--- src/rtl/branch_redirect_ctrl_if.sv ---
`default_nettype none
// ============================================================================
// Module      : branch_redirect_ctrl_if
// Description : Branch/jump request, fetch handshake and redirect status
//               bundle between the execute-stage branch logic and fetch.
// Revision    : 1.0 - initial release
// ============================================================================
interface branch_redirect_ctrl_if #(
    parameter int CNT_W = 16
);
    logic             br_valid;
    logic             br_taken;
    logic [31:0]      br_pc;
    logic [15:0]      br_offset;
    logic             jmp_valid;
    logic [31:0]      jmp_pc;
    logic [25:0]      jmp_index;
    logic             stall_in;
    logic             imem_ack;
    logic [31:0]      pc;
    logic             fetch_req;
    logic             flush;
    logic             redirect_pend;
    logic [CNT_W-1:0] redirect_cnt;

    modport master (
        output br_valid, br_taken, br_pc, br_offset,
        output jmp_valid, jmp_pc, jmp_index,
        output stall_in, imem_ack,
        input  pc, fetch_req, flush, redirect_pend, redirect_cnt
    );

    modport slave (
        input  br_valid, br_taken, br_pc, br_offset,
        input  jmp_valid, jmp_pc, jmp_index,
        input  stall_in, imem_ack,
        output pc, fetch_req, flush, redirect_pend, redirect_cnt
    );
endinterface
`default_nettype wire

--- src/rtl/branch_redirect_ctrl.sv ---
`default_nettype none
// ============================================================================
// Module      : branch_redirect_ctrl
// Description : Owns the fetch PC; turns taken branches and jumps into a
//               one-cycle flush plus a redirect held until imem accepts.
// Revision    : 1.0 - initial release
// ============================================================================
module branch_redirect_ctrl #(
    parameter logic [31:0] RESET_PC = 32'h0000_0000,
    parameter int          CNT_W    = 16
) (
    input  wire                   clk,
    input  wire                   rst,
    branch_redirect_ctrl_if.slave bus
);

    typedef enum logic [0:0] {
        RUN   = 1'b0,
        REDIR = 1'b1
    } state_t;

    state_t           r_state;
    state_t           w_state_next;
    logic [31:0]      r_pc;
    logic [31:0]      r_tgt;
    logic             r_flush;
    logic [CNT_W-1:0] r_cnt;

    logic             w_redirect;
    logic [31:0]      w_br_tgt;
    logic [31:0]      w_jmp_pc4;
    logic [31:0]      w_jmp_tgt;
    logic [31:0]      w_target;
    logic             w_capture;
    logic             w_advance;
    logic             w_load;
    logic             w_unused_jmp;

    assign w_br_tgt  = bus.br_pc + 32'd4 + {{14{bus.br_offset[15]}}, bus.br_offset, 2'b00};
    assign w_jmp_pc4 = bus.jmp_pc + 32'd4;
    assign w_jmp_tgt = {w_jmp_pc4[31:28], bus.jmp_index, 2'b00};
    // Low bits of the jump's pc+4 only matter through the carry into [31:28].
    assign w_unused_jmp = ^w_jmp_pc4[27:0];

    // A taken branch is older than a same-cycle jump, so it wins.
    assign w_redirect = (bus.br_valid && bus.br_taken) || bus.jmp_valid;
    assign w_target   = (bus.br_valid && bus.br_taken) ? w_br_tgt : w_jmp_tgt;

    always_comb begin
        w_state_next = r_state;
        w_capture    = 1'b0;
        w_advance    = 1'b0;
        w_load       = 1'b0;
        case (r_state)
            RUN: begin
                if (w_redirect) begin
                    w_capture    = 1'b1;
                    w_state_next = REDIR;
                end else if (bus.imem_ack && !bus.stall_in) begin
                    w_advance = 1'b1;
                end
            end
            REDIR: begin
                if (bus.imem_ack) begin
                    w_load       = 1'b1;
                    w_state_next = RUN;
                end
            end
            default: w_state_next = RUN;
        endcase
    end

    always_ff @(posedge clk) begin
        if (rst) begin
            r_state <= RUN;
        end else begin
            r_state <= w_state_next;
        end
    end

    always_ff @(posedge clk) begin
        if (rst) begin
            r_pc    <= RESET_PC;
            r_tgt   <= 32'd0;
            r_flush <= 1'b0;
            r_cnt   <= '0;
        end else begin
            r_flush <= w_capture;
            if (w_capture) begin
                r_tgt <= w_target;
                if (r_cnt != {CNT_W{1'b1}}) begin
                    r_cnt <= r_cnt + CNT_W'(1);
                end
            end
            if (w_advance) begin
                r_pc <= r_pc + 32'd4;
            end else if (w_load) begin
                r_pc <= r_tgt;
            end
        end
    end

    assign bus.pc            = r_pc;
    assign bus.flush         = r_flush;
    assign bus.redirect_pend = (r_state == REDIR);
    assign bus.redirect_cnt  = r_cnt;
    // During a redirect the wrong-path fetch must complete even under stall.
    assign bus.fetch_req     = (r_state == REDIR) || !bus.stall_in;

endmodule
`default_nettype wire

--- src/flat_wrapper.sv ---
// flat-port wrapper written by rule: the top's interface ports become plain ports
module branch_redirect_ctrl_flat 
#(
    parameter logic [31:0] RESET_PC = 32'h0000_0000,
    parameter int          CNT_W    = 16
)
  (clk, rst, bus_br_valid, bus_br_taken, bus_br_pc, bus_br_offset, bus_jmp_valid, bus_jmp_pc, bus_jmp_index, bus_stall_in, bus_imem_ack, bus_pc, bus_fetch_req, bus_flush, bus_redirect_pend, bus_redirect_cnt);
  branch_redirect_ctrl_if #(.CNT_W(CNT_W)) bus_i ();
  input  wire clk;
  input  wire rst;
  input wire logic [$bits(bus_i.br_valid)-1:0] bus_br_valid;
  input wire logic [$bits(bus_i.br_taken)-1:0] bus_br_taken;
  input wire logic [$bits(bus_i.br_pc)-1:0] bus_br_pc;
  input wire logic [$bits(bus_i.br_offset)-1:0] bus_br_offset;
  input wire logic [$bits(bus_i.jmp_valid)-1:0] bus_jmp_valid;
  input wire logic [$bits(bus_i.jmp_pc)-1:0] bus_jmp_pc;
  input wire logic [$bits(bus_i.jmp_index)-1:0] bus_jmp_index;
  input wire logic [$bits(bus_i.stall_in)-1:0] bus_stall_in;
  input wire logic [$bits(bus_i.imem_ack)-1:0] bus_imem_ack;
  output wire logic [$bits(bus_i.pc)-1:0] bus_pc;
  output wire logic [$bits(bus_i.fetch_req)-1:0] bus_fetch_req;
  output wire logic [$bits(bus_i.flush)-1:0] bus_flush;
  output wire logic [$bits(bus_i.redirect_pend)-1:0] bus_redirect_pend;
  output wire logic [$bits(bus_i.redirect_cnt)-1:0] bus_redirect_cnt;
  assign bus_i.br_valid = bus_br_valid;
  assign bus_i.br_taken = bus_br_taken;
  assign bus_i.br_pc = bus_br_pc;
  assign bus_i.br_offset = bus_br_offset;
  assign bus_i.jmp_valid = bus_jmp_valid;
  assign bus_i.jmp_pc = bus_jmp_pc;
  assign bus_i.jmp_index = bus_jmp_index;
  assign bus_i.stall_in = bus_stall_in;
  assign bus_i.imem_ack = bus_imem_ack;
  assign bus_pc = bus_i.pc;
  assign bus_fetch_req = bus_i.fetch_req;
  assign bus_flush = bus_i.flush;
  assign bus_redirect_pend = bus_i.redirect_pend;
  assign bus_redirect_cnt = bus_i.redirect_cnt;
  branch_redirect_ctrl #(.RESET_PC(RESET_PC), .CNT_W(CNT_W)) u_core (.clk(clk), .rst(rst), .bus(bus_i));
endmodule
--- config.mk ---
export PLATFORM = asap7
export DESIGN_NAME = branch_redirect_ctrl_flat
export DESIGN_NICKNAME = d
export VERILOG_FILES = /design/src/rtl/branch_redirect_ctrl_if.sv /design/src/rtl/branch_redirect_ctrl.sv /design/src/flat_wrapper.sv
export SDC_FILE = /design/constraint.sdc
export NUM_CORES = 1
export LEC_CHECK = 0
export BUFFER_PORTS_ARGS = -buffer_cell BUFx4_ASAP7_75t_R
export CORE_ASPECT_RATIO = 1.25
export CORE_MARGIN = 1.5
export CORE_UTILIZATION = 57
export CORNER = TC
export CTS_BUF_LIST = BUFx16f_ASAP7_75t_R
export CTS_CLUSTER_DIAMETER = 10
export DETAILED_ROUTE_END_ITERATION = 8
export GPL_ROUTABILITY_DRIVEN = 0
export PLACE_DENSITY = 0.88
export SYNTH_ARGS = -nofsm -noshare
export SYNTH_HDL_FRONTEND = slang
export SYNTH_SLANG_ARGS = --single-unit
--- constraint.sdc ---
# times in ps, capacitances in fF
create_clock -name clk -period 566 [get_ports clk]
set_input_delay 56.6 -clock clk [delete_from_list [all_inputs] [get_ports clk]]
set_output_delay 56.6 -clock clk [all_outputs]
set_load 0.5 [all_outputs]
==> impl_metrics.json, run 1 <==
{
  "avgSynthCellArea_sq_um": 0.118,
  "start_kind": "flip-flop",
  "ir_drop_v": 0.00229,
  "reg2regPathDepth": 8,
  "first_pass_iters": 4,
  "antenna_cells": 0,
  "clock_sinks": 82,
  "synth-seq-cells": 82,
  "route.detailed.drc": 0,
  "multiInputGateArea_sq_um": 76.7,
  "required_ps": 600,
  "core_sq_um": 186,
  "wl_per_cell_um": 2.12,
  "syn_inst": 927,
  "ys_dominant_reg_cell": "DFFHQNx1",
  "grt_pass1_wl_mm": 3.91,
  "cp-startpoint": "u_core.bus.pc[3]$_SDFFE_PP0P_",
  "regToRegEndpoint": "u_core.bus.pc[31]$_SDFFE_PP0P_",
  "die_h_um": 18.5,
  "rows": 56,
  "cpPeakStageDelay_ps": 80,
  "via_per_inst": 7.68,
  "fill_cells": 961,
  "final_hold_viol_count": 0,
  "post_cts_resized": 0,
  "leakage_nw": 115,
  "via_count": 8952,
  "endpoint_kind": "flip-flop",
  "port_buffers": 161,
  "clock_skew_ps": 3.75,
  "io_pins": 164,
  "fin_nets": 1162,
  "routed_wl_mm": 2.47,
  "cts_setup_buffers": 0,
  "regArea_sq_um": 23.9,
  "timing.rr.start": "u_core.bus.pc[3]$_SDFFE_PP0P_",
  "mappedNetlistArea_sq_um": 109,
  "ys_types": 42,
  "max_slew.worst_pin.slew_ps": 179,
  "path_clk_slew_ps": 12,
  "cts_tree": "done",
  "rsz0062_at_grt": "no",
  "finalSetupViolCount": 0,
  "antenna_left": 0,
  "drt_iter0_markers": 280,
  "cp_max_fo": 9,
  "fin_crit_sh_pct": 79.0,
  "final_layout_size_suffix_gt1_share_pct": 41.6,
  "clockBufferDepth": 2,
  "min_from": "bus_jmp_index[23]",
  "setup_tns_ps": 0,
  "areaGrowthSynthToFinish_pct": 17.9,
  "track_usage_pct": 10.3,
  "reg2reg_slack_ps": 119,
  "hpwl_mm": 1.99,
  "grt_pass1_vias": 8278,
  "maxSlewHeadroom_pct": 44.2,
  "endpoint": "u_core.bus.pc[31]$_SDFFE_PP0P_",
  "fmax_mhz": 2240,
  "synth_fp_nets": 1041,
  "cpMaxStageDelayCell": "OR5x1",
  "min_period_ps": 447,
  "status": "complete, no violations",
  "final_cell_mix": "BUFx4 (161), INVx1 (96), DFFHQNx1 (82)",
  "setup_ws_ps": 119,
  "powerDensity_nw_per_um2": 4480,
  "cts_buffers": 9,
  "hp-class": "input pin to flip-flop",
  "seq_area_frac_synth_pct": 21.9,
  "die_area_sq_um": 284,
  "hold_buffers": 0,
  "arrival_ps": 482,
  "dieWidth_um": 15.4,
  "clk_latency_ps": 49,
  "overflow": 0,
  "async_flop_share_pct": 0,
  "finalMaxSlewViolations": 0,
  "start_util_pct": 58.6,
  "clock-root-buffer": "BUFx16f",
  "yosysWarnings": 1,
  "final_common_cell": "BUFx4",
  "crit_chain": "OR3x1, OR5x1, OR3x1, OR3x2, OR5x1, OAI21x1, AO21x1, AND4x2",
  "cap_violations": 0,
  "dp_slack_ps": 121,
  "worst-setup-path-type": "flip-flop to flip-flop",
  "htree_levels": 3,
  "grt_max_degree": 46
}
[how the worst min path moves through the flow]
| stage | end | slack [ps] | depth (start not counted) |
|---|---|---|---|
| after floorplan | u_core.bus.pc[29]$_SDFFE_PP0P_ | 54 | 1 |
| final | u_core.r_tgt[25]$_SDFFE_PP0P_ | 54 | 3 |
| after global routing | u_core.r_tgt[25]$_SDFFE_PP0P_ | 53 | 3 |
| after CTS | u_core.r_tgt[1]$_SDFFE_PP0P_ | 53 | 3 |
| after detailed placement | u_core.r_tgt[8]$_SDFFE_PP0P_ | 58 | 1 |
| after global placement | u_core.bus.pc[29]$_SDFFE_PP0P_ | 58 | 1 |
[where the power goes]
part | internal (mW) | total (mW) | switching, mW
registers | 0.188 | 0.197 | 0.00891
clock network | 0.124 | 0.197 | 0.0729
logic | 0.0987 | 0.183 | 0.0839
[routing by layer]
metal	wire [um]	up-vias	global-route usage, %
M7	0	-	0
M6	0	0	0
M5	151	0	4.42
M4	234	121	2.15
M3	1220	566	21.3
M2	866	4706	22.1
M1	-	3559	-
[cell type report]
cell class	instances	area share [%]
Timing Repair Buffer	167	13.2
Clock buffer	10	2.49
Multi-Input combinational cell	693	59.7
Inverter	95	3.23
Sequential cell	82	18.6
Tap cell	112	2.54
Clock inverter	6	0.283
[synthesized netlist by cell type (3+ instances only)]
library cell | instances | share of area, %
XNOR2x2 | 57 | 8.4
OA33x2 | 9 | 1.2
OR5x1 | 10 | 1.1
AOI211x1 | 16 | 2.6
NAND2x1 | 62 | 5.0
AO221x1 | 9 | 1.2
AND2x2 | 53 | 4.3
AND4x1 | 21 | 2.0
OA21x2 | 35 | 3.3
OR4x1 | 32 | 3.0
NAND3x1 | 6 | 0.88
AND3x1 | 58 | 4.7
OR3x1 | 54 | 4.3
AO22x1 | 10 | 1.2
OR2x2 | 15 | 1.2
AO32x1 | 5 | 0.53
OA22x2 | 5 | 0.67
INVx1 | 95 | 3.8
AO21x1 | 57 | 4.6
XOR2x2 | 18 | 2.6
DFFHQNx1 | 82 | 22
NOR3x1 | 9 | 1.3
OAI21x1 | 19 | 2.0
BUFx2 | 54 | 3.6
AOI21x1 | 22 | 2.4
AOI22x1 | 3 | 0.40
OA211x2 | 44 | 4.7
MAJx2 | 8 | 0.96
NOR2x1 | 37 | 3.0
OA222x2 | 3 | 0.48
[sequential cells by signal, summed over array words and instances (netlist names)]
name / flops
u_core.bus.flush: 1
u_core.bus.pc: 32
u_core.bus.redirect_cnt: 16
u_core.bus.redirect_pend: 1
u_core.r_tgt: 32
[cells by family after synthesis]
group	synth area share [%]
AND/OR/NAND/NOR	31.0
buffers and inverters	7.71
flip-flops	21.9
XOR/XNOR	11.0
AO/OA/AOI/OAI	27.2
adder cells (fa/ha/maj)	1.15
[metrics by stage]
stage	util, %	hold slack, ps	area [sq um]	cells	total power [mW]
CTS	69.1	52.9	129	1165	0.576
global route	69.1	53.0	129	1165	0.590
global placement	67.2	57.5	125	1149	0.382
detailed placement	67.2	57.7	125	1149	0.383
floorplan	-	54.2	109	927	0.341
finish	69.1	54.2	129	1165	0.577
[worst max-delay path: cells and delay by family (launching register included)]
| kind | cells | cell delay [ps] |
|---|---|---|
| compound gates | 2 | 42 |
| flops | 1 | 65 |
| simple gates | 6 | 325 |
(Power assumes the default switching activity.)
==> inputs of run 2 (changes only) <==
CORE_UTILIZATION = 52   (was 57)
PLACE_DENSITY = 0.85   (was 0.88)
clock period = 380 ps   (was 566 ps; I/O delays follow)
==> run 2 against run 1 <==
  * Die area increased by 7.9%
  * Setup slack got worse by 120 ps
  * Cell count increased by 3.9%
  * Critical path type unchanged
  * Highest routed layer is now M6
==> impl_metrics.json, run 2 (synthesis results as in run 1) <==
{
  "final_hold_viol_count": 0,
  "grt_pass1_wl_mm": 4.02,
  "hp-class": "input pin to flip-flop",
  "ir_drop_v": 0.00391,
  "first_pass_iters": 4,
  "hold_buffers": 0,
  "finalMaxSlewViolations": 0,
  "finalSetupViolCount": 0,
  "cts_tree": "done",
  "start_kind": "flip-flop",
  "arrival_ps": 405,
  "status": "complete, no violations",
  "regToRegEndpoint": "u_core.bus.pc[30]$_SDFFE_PP0P_",
  "min_from": "bus_br_pc[0]",
  "power.total_uw": 875,
  "clockBufferDepth": 2,
  "finalNonFillerCells": 1210,
  "fin_util_pct": 64.4,
  "antenna_cells": 0,
  "max_slew.worst_pin.slew_ps": 181,
  "rsz0062_at_grt": "yes",
  "path_clk_slew_ps": 11,
  "wl_per_cell_um": 2.15,
  "clk_latency_ps": 49,
  "post-place-cells": 1188,
  "hpwl_mm": 2.12,
  "setup_tns_ps": 0,
  "timing.rr.start": "u_core.bus.pc[14]$_SDFFE_PP0P_",
  "worst-setup-path-type": "flip-flop to flip-flop",
  "cts_buffers": 9,
  "reg2reg_slack_ps": 3,
  "fin_crit_sh_pct": 99.1,
  "drt_iter0_markers": 324,
  "worstHoldEndpoint": "u_core.r_tgt[0]$_SDFFE_PP0P_",
  "routed_wl_mm": 2.60,
  "dieWidth_um": 16.0,
  "post_cts_resized": 0,
  "rows": 59,
  "fmax_mhz": 2660,
  "final_common_cell": "BUFx4",
  "io_pins": 164,
  "grt_pass1_vias": 8433,
  "die_h_um": 19.2,
  "required_ps": 408,
  "maxSlewHeadroom_pct": 43.5,
  "htree_levels": 3,
  "endpoint_kind": "flip-flop",
  "holdWs_ps": 36.2,
  "via_per_inst": 7.60,
  "reg2regPathDepth": 8,
  "areaGrowthSynthToFinish_pct": 21.3,
  "start_util_pct": 53.1,
  "via_count": 9197,
  "final_layout_size_suffix_gt1_share_pct": 43.7,
  "min_period_ps": 377,
  "cap_violations": 0,
  "grt_max_degree": 45,
  "clock-root-buffer": "BUFx16f",
  "leakage_nw": 122,
  "clock_skew_ps": 4.10,
  "fin_nets": 1201,
  "fill_cells": 1100,
  "powerDensity_nw_per_um2": 6610,
  "port_buffers": 161,
  "core_sq_um": 206,
  "worstHoldPathCells": 3,
  "cp_max_fo": 4,
  "die_area_sq_um": 306,
  "overflow": 0,
  "final_cell_mix": "BUFx4 (161), INVx1 (96), DFFHQNx1 (82)",
  "route.detailed.drc": 0,
  "antenna_left": 0,
  "track_usage_pct": 9.98,
  "clock_sinks": 82
}
run 2: changes by cell type in the layout (fill, tap and decap cells not counted), sizes merged:
cell  before  now
BUF      177  216
run 2: worst max path at each step:
| stage | from | to | slack, ps | cells after the start |
|---|---|---|---|---|
| 5_1_grt | u_core.bus.pc[14]$_SDFFE_PP0P_ | u_core.bus.pc[30]$_SDFFE_PP0P_ | -5 | 8 |
| 2_1_floorplan | u_core.bus.pc[3]$_SDFFE_PP0P_ | u_core.bus.pc[31]$_SDFFE_PP0P_ | -25 | 9 |
| 3_5_place_dp | bus_br_pc[3] | u_core.r_tgt[31]$_SDFFE_PP0P_ | -1 | 11 |
| 6_report | u_core.bus.pc[14]$_SDFFE_PP0P_ | u_core.bus.pc[30]$_SDFFE_PP0P_ | 3 | 8 |
| 3_3_place_gp | bus_br_pc[3] | u_core.r_tgt[31]$_SDFFE_PP0P_ | 0.6 | 11 |
| 4_1_cts | u_core.bus.pc[11]$_SDFFE_PP0P_ | u_core.bus.pc[30]$_SDFFE_PP0P_ | 0.8 | 8 |
run 2: critical path: stages (launching register included):
cell and delay (ps):
DFFHQNx1 54, OR5x1 54, OR5x1 46, OR3x1 38
OR3x2 39, OR5x1 50, BUFx3 26, OA33x2 37
AOI21x1 13
run 2: report_power, final:
part           switching, mW  internal (mW)  total (mW)
sequential            0.0122          0.280       0.293
combinational          0.129          0.154       0.283
clock                  0.113          0.187       0.300
total                  0.254          0.621       0.875
run 2: timing repair:
item / in CTS / in global routing
setup endpoints to repair: 2 / 2
pin swaps: 6 / 3
setup buffers: 3 / 3
run 2: per-stage QoR:
stage / setup WS (ps) / instance area [sq um]
6_report: 3.36 / 132
5_1_grt: -5.44 / 132
4_1_cts: 0.797 / 132
3_5_place_dp: -1.48 / 128
3_3_place_gp: 0.641 / 128
2_1_floorplan: -25.1 / 109
run 2: per-layer routing:
metal	vias up	wire length (um)	track usage, %	share of wire (%)
M1	3638	-	-	-
M2	4891	871	20.7	34
M3	535	1330	21.4	51
M4	131	228	1.71	8.8
M5	2	166	4.34	6.4
M6	0	1	0.185	0.039
M7	-	0	0	0
run 2: area by class of cell:
class	count	area (sq um)	area share [%]
multi-input combinational	693	76.7	58.0
clock buffer	10	3.21	2.42
tap	118	3.44	2.60
sequential	82	23.9	18.1
clock inverter	6	0.467	0.353
inverter	95	4.16	3.14
timing repair buffer	206	20.4	15.4
